**src/rtl/key_parser.sv**
```systemverilog
// Keypad token parser: builds hex operands, issues {A, B, opcode} to the ALU and latches results.
// Optional KEY_PARSER_REPEAT_EQ_EN: '=' after a good result re-issues the last operation.
module key_parser #(
    parameter int WIDTH = 16
) (
    input  logic             clk,
    input  logic             rst,
    input  logic [4:0]       i_data,
    input  logic             i_valid,
    output logic             o_ready,
    output logic [WIDTH-1:0] o_op_a,
    output logic [WIDTH-1:0] o_op_b,
    output logic [1:0]       o_opcode,
    output logic             o_cmd_valid,
    input  logic             i_cmd_ready,
    input  logic [WIDTH-1:0] i_res,
    input  logic             i_res_err,
    input  logic             i_res_valid,
    output logic [WIDTH-1:0] o_display,
    output logic             o_err
);
    localparam int D  = WIDTH / 4;
    localparam int CW = $clog2(D + 1);

    typedef enum logic [2:0] {ENTER_A, OP_PEND, ENTER_B, ISSUE, WAIT_RES, SHOW} state_e;

    state_e           state_q, state_d;
    logic [WIDTH-1:0] a_q, a_d, b_q, b_d;
    logic [CW-1:0]    cnt_a_q, cnt_a_d, cnt_b_q, cnt_b_d;
    logic [1:0]       opcode_q, opcode_d, chain_op_q, chain_op_d;
    logic             chain_vld_q, chain_vld_d;
    logic             err_q, err_d;

    logic       accept, is_dig, is_op, is_eq, is_ac, dig_nz;
    logic [3:0] dig;
    logic [1:0] tok_op;

    assign dig    = i_data[3:0];
    assign is_dig = !i_data[4];
    assign dig_nz = (dig != 4'd0);
    assign is_ac  = (i_data == 5'h10);
    assign is_op  = (i_data >= 5'h11) && (i_data <= 5'h14);
    assign is_eq  = (i_data == 5'h15);
    assign tok_op = i_data[1:0] - 2'd1;

    assign o_ready = !rst && (state_q == ENTER_A || state_q == OP_PEND ||
                              state_q == ENTER_B || state_q == SHOW);
    assign accept  = i_valid && o_ready;

    always_ff @(posedge clk) begin
        if (rst) begin
            state_q     <= ENTER_A;
            a_q         <= '0;
            b_q         <= '0;
            cnt_a_q     <= '0;
            cnt_b_q     <= '0;
            opcode_q    <= '0;
            chain_op_q  <= '0;
            chain_vld_q <= 1'b0;
            err_q       <= 1'b0;
        end else begin
            state_q     <= state_d;
            a_q         <= a_d;
            b_q         <= b_d;
            cnt_a_q     <= cnt_a_d;
            cnt_b_q     <= cnt_b_d;
            opcode_q    <= opcode_d;
            chain_op_q  <= chain_op_d;
            chain_vld_q <= chain_vld_d;
            err_q       <= err_d;
        end
    end

    always_comb begin
        state_d     = state_q;
        a_d         = a_q;
        b_d         = b_q;
        cnt_a_d     = cnt_a_q;
        cnt_b_d     = cnt_b_q;
        opcode_d    = opcode_q;
        chain_op_d  = chain_op_q;
        chain_vld_d = chain_vld_q;
        err_d       = err_q;
        if (accept && is_ac) begin
            a_d         = '0;
            b_d         = '0;
            cnt_a_d     = '0;
            cnt_b_d     = '0;
            chain_vld_d = 1'b0;
            err_d       = 1'b0;
            state_d     = ENTER_A;
        end else begin
            case (state_q)
                ENTER_A: if (accept) begin
                    // Leading zeros do not count toward the digit limit.
                    if (is_dig && cnt_a_q != CW'(D)) begin
                        a_d = (a_q << 4) | WIDTH'(dig);
                        if (dig_nz || cnt_a_q != '0) cnt_a_d = cnt_a_q + CW'(1);
                    end else if (is_op) begin
                        opcode_d = tok_op;
                        state_d  = OP_PEND;
                    end
                end
                OP_PEND: if (accept) begin
                    if (is_op) begin
                        opcode_d = tok_op;
                    end else if (is_dig) begin
                        b_d     = WIDTH'(dig);
                        cnt_b_d = dig_nz ? CW'(1) : '0;
                        state_d = ENTER_B;
                    end
                end
                ENTER_B: if (accept) begin
                    if (is_dig && cnt_b_q != CW'(D)) begin
                        b_d = (b_q << 4) | WIDTH'(dig);
                        if (dig_nz || cnt_b_q != '0) cnt_b_d = cnt_b_q + CW'(1);
                    end else if (is_eq) begin
                        chain_vld_d = 1'b0;
                        state_d     = ISSUE;
                    end else if (is_op) begin
                        chain_vld_d = 1'b1;
                        chain_op_d  = tok_op;
                        state_d     = ISSUE;
                    end
                end
                ISSUE: if (i_cmd_ready) state_d = WAIT_RES;
                WAIT_RES: if (i_res_valid) begin
                    a_d         = i_res;
                    err_d       = i_res_err;
                    cnt_a_d     = CW'(D);
                    chain_vld_d = 1'b0;
                    if (chain_vld_q && !i_res_err) begin
                        opcode_d = chain_op_q;
                        state_d  = OP_PEND;
                    end else begin
                        state_d  = SHOW;
                    end
                end
                SHOW: if (accept) begin
                    if (is_dig) begin
                        a_d     = WIDTH'(dig);
                        cnt_a_d = dig_nz ? CW'(1) : '0;
                        err_d   = 1'b0;
                        state_d = ENTER_A;
                    end else if (is_op && !err_q) begin
                        opcode_d = tok_op;
                        state_d  = OP_PEND;
                    end
`ifdef KEY_PARSER_REPEAT_EQ_EN
                    else if (is_eq && !err_q) begin
                        chain_vld_d = 1'b0;
                        state_d     = ISSUE;
                    end
`endif
                end
                default: state_d = ENTER_A;
            endcase
        end
    end

    assign o_op_a      = a_q;
    assign o_op_b      = b_q;
    assign o_opcode    = opcode_q;
    assign o_cmd_valid = (state_q == ISSUE);
    assign o_err       = err_q;
    assign o_display   = (state_q == ENTER_B || state_q == ISSUE || state_q == WAIT_RES) ? b_q : a_q;
endmodule

```
**config.mk**
```make
export PLATFORM = asap7
export DESIGN_NAME = key_parser
export DESIGN_NICKNAME = d
export VERILOG_FILES = /design/src/rtl/key_parser.sv
export SDC_FILE = /design/constraint.sdc
export NUM_CORES = 1
export LEC_CHECK = 0
export CAP_MARGIN = 10
export CORE_UTILIZATION = 50
export CORNER = TC
export DETAILED_ROUTE_END_ITERATION = 8
export DONT_BUFFER_PORTS = 1
export HOLD_SLACK_MARGIN = 8.0
export PLACE_DENSITY = 0.76
export REMOVE_ABC_BUFFERS = 1
export SKIP_LAST_GASP = 1
export SLEW_MARGIN = 5
export SYNTH_ARGS = -nofsm -noshare
export SYNTH_HDL_FRONTEND = slang
export SYNTH_SLANG_ARGS = --single-unit
```
**constraint.sdc**
```tcl
# times in ps, capacitances in fF
create_clock -name clk -period 390 [get_ports clk]
set_input_delay 39 -clock clk [delete_from_list [all_inputs] [get_ports clk]]
set_output_delay 39 -clock clk [all_outputs]
set_load 2 [all_outputs]
```
After elaboration in Yosys (flattened, before gate mapping). Cells that the tools add are included.

Memories: 0. Latch bits: 0. Word-level logic and storage cells: 150. Input bits: 27. RAM bits: 0. Bits in registers: 47. Output and inout bits: 53. ROM bits: 0.

Reductions and logical operators: 38. Bitwise gates (word level): 5. Equality and inequality tests: 30. Shift operators: 0. Multipliers: 0. $add $sub $neg: 3. Divide/modulo/power cells: 0. Mux-type cells: 63. Order comparisons: 2.

Operator list (number): 16-bit two-way mux (10); 3-bit two-way mux (27); 16-bit one-hot mux with 3 select lines (1); 16-bit by 4-bit bitwise OR with 16-bit output (2); 16-bit one-hot mux with 2 select lines (1); 2-bit inequality test (second input constant) (15); 2-bit two-way mux (9); 3-bit one-hot mux with 6 select lines (1); 6-bit AND reduction (3); 7-bit AND reduction (2); 13-bit AND reduction (1); 5-bit == test (second input constant) (2); 10-bit AND reduction (1); 1-bit two-way mux (9); 3-bit inequality test (second input constant) (3); 3-bit one-hot mux with 3 select lines (1); 3-bit nonzero test (3); 1-bit logical AND (8); 2-bit by 1-bit inequality test with 1-bit output (second input constant) (4); 2-bit one-hot mux with 4 select lines (1); 4-bit nonzero test (2); 1-bit logical OR (7); 3-bit by 1-bit adder with 3-bit output (second input constant) (2); 3-bit by 2-bit == test with 1-bit output (second input constant) (2); other kinds (15) (24).

Depth between registers and ports, before layout. Gate-level depths: netlist of the first run.

Depth after elaboration: 9. Mapped depth: 8. Mapped depth without buffers: 6.

Worst setup path after synthesis of the first run. Ideal clock, no wire load.

Path type: register to register. Start: register state_q[1]. End: register state_q[0]. Required time: 369.0 ps. Slack: 98.1 ps. Clock period less this slack: 291.9 ps. Library setup time: 21.0 ps. Stages on the path, launching flop included: 8. Buffers on the path: 1. Data arrival time: 270.9 ps. Cells stage by stage: DFFHQNx1 > BUFx3 > AND2x2 > OA211x2 > AO221x1 > OR3x1 > OR4x1 > AOI21x1.

Longest elaborated chain between the ends: 8. Elaborated cells on any way between the ends: 28. Classes of those cells: 18 x eq/ne; 1 x mux; 9 x reduce/logical.

Ends and longest elaborated chain: from (decl) (RTL line 27) `state_e state_q, state_d;`; from (signal assigned) (RTL line 62) `state_q <= state_d;`; 3-bit by 1-bit == test with 1-bit output or 3-bit logical NOT (tied branches) (RTL line 46, 93); 1-bit logical OR (2 in series) (RTL line 46) `assign o_ready = !rst && (state_q == ENTER_A || state_q == OP_PEND ||`; 1-bit logical OR (RTL line 47) `state_q == ENTER_B || state_q == SHOW);`; 1-bit logical AND (RTL line 46); 1-bit logical AND (RTL line 48) `assign accept = i_valid && o_ready;`; 2-bit inequality test (no line) or 1-bit logical AND (tied branches); 13-bit AND reduction (no line) or 2-bit OR reduction (tied branches).

Parallel ways exist; a longest one is shown, timed or not. A chain may end at the register's enable or synchronous reset.

Worst setup path after layout of the first run.
Start: register state_q[0]. End: output port o_display[14].

Longest elaborated chain between the ends: 4. Elaborated cells on any way between the ends: 6. Classes of those cells: 3 x eq/ne; 1 x mux; 2 x reduce/logical.

Ends and longest elaborated chain: 3-bit by 2-bit == test with 1-bit output (RTL line 166) `assign o_display = (state_q == ENTER_B || state_q == ISSUE || state_q == WAIT_RES) ? b_q : a_q;`; 1-bit logical OR (RTL line 166); 1-bit logical OR (*) (RTL line 166); 16-bit two-way mux (*) (RTL line 166); to (decl) (RTL line 19) `output logic [WIDTH-1:0] o_display,`.

Mark *: on every way between the ends. The rest lies on a longest branch, timed or not.

==> results of run 1 <==
## layout by cell type, fill, tap and decap left out, types with 4 or more instances in the layout
cell type / Yosys / routed
AND2x2: 15 / 15
AND3x1: 5 / 5
AO21x1: 33 / 33
AO221x1: 14 / 14
AOI21x1: 19 / 19
BUFx2: 16 / 18
BUFx3: 3 / 8
DFFHQNx1: 47 / 47
INVx1: 49 / 49
NAND2x1: 40 / 40
NOR2x1: 9 / 9
OA211x2: 33 / 33
OA21x2: 22 / 22
OAI21x1: 4 / 4
OR3x1: 19 / 19
## power by group
| group | total [mW] | leakage [nW] | internal (mW) | switching, mW |
|---|---|---|---|---|
| logic | 0.254 | 31.2 | 0.112 | 0.142 |
| clock network | 0.0737 | 0.776 | 0.0257 | 0.0480 |
| registers | 0.190 | 10.4 | 0.177 | 0.0129 |
## routing by layer
layer	GRT usage (%)	share of wire, %
M7	0	0
M6	0	0
M5	2.145	3.0
M4	4.229	18
M3	17.45	45
M2	20.47	34
## cell families (layout without fill, tap and decap cells)
family	count (synthesis)	after routing
compound gates	131	131
simple gates	105	105
buf+inv	73	80
flops	47	47
xor+xnor	2	2
## layout make-up
| class | instances | area (sq um) | share of cell area (%) |
|---|---|---|---|
| Clock inverter | 1 | 0.1021 | 0.2262 |
| Sequential cell | 47 | 13.71 | 30.37 |
| Tap cell | 66 | 1.925 | 4.265 |
| Clock buffer | 6 | 0.5686 | 1.260 |
| Inverter | 51 | 2.260 | 5.008 |
| Multi-Input combinational cell | 238 | 24.77 | 54.89 |
| Timing Repair Buffer | 22 | 1.793 | 3.974 |
## worst max path at each step
stage                          endpoint  cells after the start
final                     o_display[14]                      4
after global routing       o_display[2]                      4
after CTS                  o_display[8]                      4
after detailed placement     o_op_b[14]                      7
after global placement       o_op_b[14]                      7
after floorplan              cnt_a_q[0]                      6
## state kept, by name, summed over array words and instances (netlist names), 2 cells and up
register    flops
cnt_b_q         3
o_opcode        2
state_q         3
o_op_b         16
o_op_a         16
cnt_a_q         3
chain_op_q      2
## critical path, delay by kind of cell, from the launching register on
kind | cells | cell delay (ps)
simple gates | 3 | 133
flops | 1 | 96
compound gates | 1 | 45
## per-stage QoR
stage / hold WS [ps] / cells / setup WS, ps
after floorplan: 58.40 / 336 / 26.42
after global placement: 59.13 / 411 / 55.75
after detailed placement: 59.21 / 411 / 49.13
after CTS: 8.055 / 425 / 16.36
after global routing: 10.25 / 431 / 3.886
final: 11.77 / 431 / 13.39
==> results.json, run 1 <==
{
  "outcome": "complete, no violations",
  "layout_min_cycle_time_ps": 376.6,
  "clock_path_buffers": 2,
  "fillers": 431,
  "drtIter0Drc": 133,
  "powerDensity_nw_per_um2": 11490,
  "synth_xor_area_share_pct": 0.7519,
  "end_kind": "output pin",
  "synth_compound_area_share_pct": 34.69,
  "yosysMostFrequentCell": "INVx1",
  "crit_required_ps": 351,
  "wl_microns": 949,
  "synth_top_area_share_pct": 32.13,
  "synth_cell_types": 35,
  "ff2ff_path_depth": 8,
  "h-tree-depth": 2,
  "synthTopCellsByArea": "DFFHQNx1 (32%), OA211x2 (9.0%), NAND2x1 (8.2%), AO21x1 (6.8%), OA21x2 (5.3%)",
  "clock_sinks": 47,
  "synth_top_cell_by_area": "DFFHQNx1",
  "min_delay_path_depth": 3,
  "die_area_sq_um": 126.2,
  "max_slew.worst_pin.slew_ps": 152.9,
  "fp.dieH_microns": 11.24,
  "place_area_sq_um": 43.51,
  "cpMostUsedCell": "NAND2x1",
  "synthTopCellsByCount": "INVx1 (49), DFFHQNx1 (47), NAND2x1 (40)",
  "rows": 33,
  "wl_per_cell_microns": 2.202,
  "cp_slowest_stage_delay_ps": 96,
  "worstSetupPathType": "reg2out",
  "m4_length_microns": 172,
  "overflow": 0,
  "hold_violations": 0,
  "grt_pass1_wl_mm": 1.468,
  "worstReg2RegStart": "state_q[2]",
  "synth_simple_gate_area_share_pct": 22.62,
  "synth_comb_area_leader": "compound AO/OA/AOI/OAI gates",
  "finalPower_mw": 0.5183,
  "period_share_pct": 96.57,
  "yosys_warnings": 1,
  "antenna_left": 0,
  "grt_pass1_vias": 2950,
  "layout-drive-gt1-share_pct": 30.96,
  "avgSynthCellArea_sq_um": 0.1192,
  "drc": 0,
  "fmaxAchievable_ghz": 2.655,
  "synth_seq_cells": 47,
  "cts-hold-fix-buffers": 7,
  "gr-usage-all-layers_pct": 9.050,
  "cp_slowest_cell": "DFFHQNx1",
  "route.m3.wl_microns": 429,
  "viasPerCell": 7.689,
  "setup_viol": 0,
  "hold-path-endpoint": "o_err",
  "crit_fanout": 16,
  "drt-m2-wl_microns": 319,
  "fin_util_pct": 55.17,
  "grt_setup_unrepaired": "no",
  "finalSetupTns_ps": 0,
  "arrival_ps": 338,
  "clk_pin_slew_ps": 46,
  "cp-start-kind": "flop",
  "hold_path.class": "in2reg",
  "cts_resized": 0,
  "num_vias": 3314,
  "final_area_sq_um": 45.13,
  "ys_async_sr_fraction_pct": 0,
  "root_buffer": "BUFx2",
  "yosysSeqAreaShare_pct": 32.13,
  "initial_core_util_pct": 52.16,
  "core-area_sq_um": 81.79,
  "r2r_setup_slack_ps": 29,
  "insertion_delay_ps": 58,
  "synth_fa_ha_area_share_pct": 0,
  "n_antenna_cell": 0,
  "worstHoldStart": "i_res_err",
  "timing.rr.end": "o_op_b[2]",
  "cts_setup_buffers": 0,
  "synthFlopType": "DFFHQNx1",
  "cts_buffers": 5,
  "syn2layout_area_growth_pct": 5.776,
  "maxCapViolCount": 0,
  "grt_max_degree": 21,
  "io_pins": 80,
  "crit_chain": "NAND2x1, OR2x2, NAND2x1, OA21x2",
  "die_w_microns": 11.24,
  "synth_area_sq_um": 42.66,
  "io_buffer_count": 0,
  "dp_hpwl_microns": 692.4,
  "globalplace.congestion": 0.5399,
  "dr.pass1.iters": 4,
  "drv_slew": 0,
  "skew_ps": 6.132,
  "slew_headroom_pct": 52.22,
  "p_leak_nw": 42.31,
  "startpoint": "state_q[0]",
  "synthCells": 358,
  "fin_nets": 392,
  "cts_tree": "done",
  "peakVddDrop_uv": 2839
}
No activity file was read; power rests on OpenSTA's default activity.
==> inputs of run 2 (changes only) <==
--- a/config.mk
+++ b/config.mk
@@ -10,6 +10,7 @@
 export CORNER = TC
 export DETAILED_ROUTE_END_ITERATION = 8
 export DONT_BUFFER_PORTS = 1
+export GPL_TIMING_DRIVEN = 0
 export HOLD_SLACK_MARGIN = 8.0
 export PLACE_DENSITY = 0.76
 export REMOVE_ABC_BUFFERS = 1
==> run 2 against run 1 <==
  * Wire length grew 1.7%
  * Clock power shrank 3.7%
  * Largest cell class unchanged
  * Final area grew 0.61%
  * Core utilization grew 0.34 points
  * Sequential share of layout area shrank 0.089 points
  * Non-clock buffer count shrank 2
  * Register-to-register slack lost 20 ps
  * Count of clock-buffer cells in the layout shrank 1
  * Flip-flop and latch count is the same
==> results.json, run 2 (synthesis gave the netlist of run 1 again) <==
{
  "outcome": "complete, no violations",
  "h-tree-depth": 2,
  "final_common_cell": "INVx1",
  "cp-start-kind": "flop",
  "powerDensity_nw_per_um2": 11450,
  "io_pins": 80,
  "grt_pass1_wl_mm": 1.428,
  "drtIter0Drc": 110,
  "syn2layout_area_growth_pct": 6.425,
  "grt_pass1_vias": 2814,
  "fmaxAchievable_ghz": 2.626,
  "drc": 0,
  "io_buffer_count": 0,
  "max_slew.worst_pin.slew_ps": 159.0,
  "end_kind": "flop",
  "hold_violations": 0,
  "slew_headroom_pct": 50.30,
  "rows": 33,
  "insertion_delay_ps": 60,
  "overflow": 0,
  "clock_sinks": 47,
  "cts_tree": "done",
  "worstSetupPathType": "reg2reg",
  "stdcell_count": 431,
  "crit_fanout": 16,
  "layout_min_cycle_time_ps": 380.8,
  "drv_slew": 0,
  "initial_core_util_pct": 52.16,
  "die_area_sq_um": 126.2,
  "cts_buffers": 5,
  "final_cell_mix": "INVx1 (48), DFFHQNx1 (44), NAND2x1 (37)",
  "die_w_microns": 11.24,
  "period_share_pct": 97.65,
  "antenna_left": 0,
  "peakVddDrop_uv": 3041,
  "maxCapViolCount": 0,
  "globalplace.congestion": 0.5157,
  "r2r_setup_slack_ps": 9,
  "layout-drive-gt1-share_pct": 32.60,
  "grt_setup_unrepaired": "no",
  "finalPower_mw": 0.5200,
  "setup_viol": 0,
  "fin_nets": 391,
  "finalSetupTns_ps": 0,
  "dr.pass1.iters": 4,
  "n_antenna_cell": 0,
  "fin_util_pct": 55.51,
  "root_buffer": "BUFx2",
  "core-area_sq_um": 81.79,
  "arrival_ps": 434,
  "num_vias": 3324,
  "clock_path_buffers": 2,
  "crit_required_ps": 443,
  "grt_max_degree": 34,
  "gr-usage-all-layers_pct": 8.824,
  "skew_ps": 7.123,
  "wl_per_cell_microns": 2.239,
  "viasPerCell": 7.712,
  "clk_pin_slew_ps": 50,
  "fp.dieH_microns": 11.24,
  "dp_hpwl_microns": 657.7,
  "hold_path.class": "in2reg",
  "dp.cells": 402,
  "p_leak_nw": 42.24,
  "wl_microns": 965
}
-- run 2: final timing paths --
check	startpoint	end	cells past startpoint
hold / removal	i_res[6]	o_op_a[6]	2
setup / recovery	state_q[2]	o_op_b[2]	6
setup reg to reg	state_q[2]	o_op_b[2]	6
hold reg to reg	o_op_b[7]	o_op_b[11]	2
-- run 2: per-stage QoR --
| stage | cell area (sq um) | hold WS [ps] | setup slack, ps |
|---|---|---|---|
| 5_1_grt | 45.40 | 8.256 | 1.316 |
| 3_3_place_gp | 42.66 | 58.92 | -26.79 |
| 2_1_floorplan | 40.74 | 58.40 | 26.42 |
| 6_report | 45.40 | 10.71 | 9.162 |
| 3_5_place_dp | 42.66 | 59.17 | -30.46 |
| 4_1_cts | 44.41 | 8.516 | -4.842 |
-- run 2: what timing repair did --
| item | in CTS | in global routing |
|---|---|---|
| hold buffers | 9 | 6 |
| cloned | 0 | 1 |
| setup endpoints to repair | 32 | 18 |
| setup buffers | 0 | 5 |
| resized for setup | 6 | 2 |
| hold endpoints to repair | 10 | 6 |
-- run 2: cell type report --
type                            count  area [sq um]
Timing Repair Buffer               20         1.531
Clock inverter                      3        0.4957
Clock buffer                        5        0.3645
Tap cell                           66         1.925
Multi-Input combinational cell    239         25.06
Inverter                           51         2.274
Sequential cell                    47         13.75
Fill cell                         441         36.39
-- run 2: worst max-delay path: stages (launching register included) --
cell	delay (ps)
DFFHQNx2	102
AND2x2	44
AO21x1	31
NAND2x1	36
AO21x1	89
OA211x2	51
BUFx2	19
-- run 2: where the power goes --
part | switching (mW) | internal [mW] | total (mW) | leakage [nW]
logic | 0.142 | 0.113 | 0.255 | 31.1
clock network | 0.0530 | 0.0180 | 0.0710 | 0.671
registers | 0.0159 | 0.178 | 0.194 | 10.5
total | 0.211 | 0.309 | 0.520 | 42.2
-- run 2: layer usage --
metal / wire length [microns] / track usage, % / share of wire, % / vias to the layer above
M2: 348 / 21.08 / 36 / 1735
M4: 172 / 4.164 / 18 / 40
M5: 27 / 1.776 / 2.8 / 0
M3: 417 / 16.26 / 43 / 284
M7: 0 / 0 / 0 / -
M6: 0 / 0 / 0 / 0
M1: - / - / - / 1265
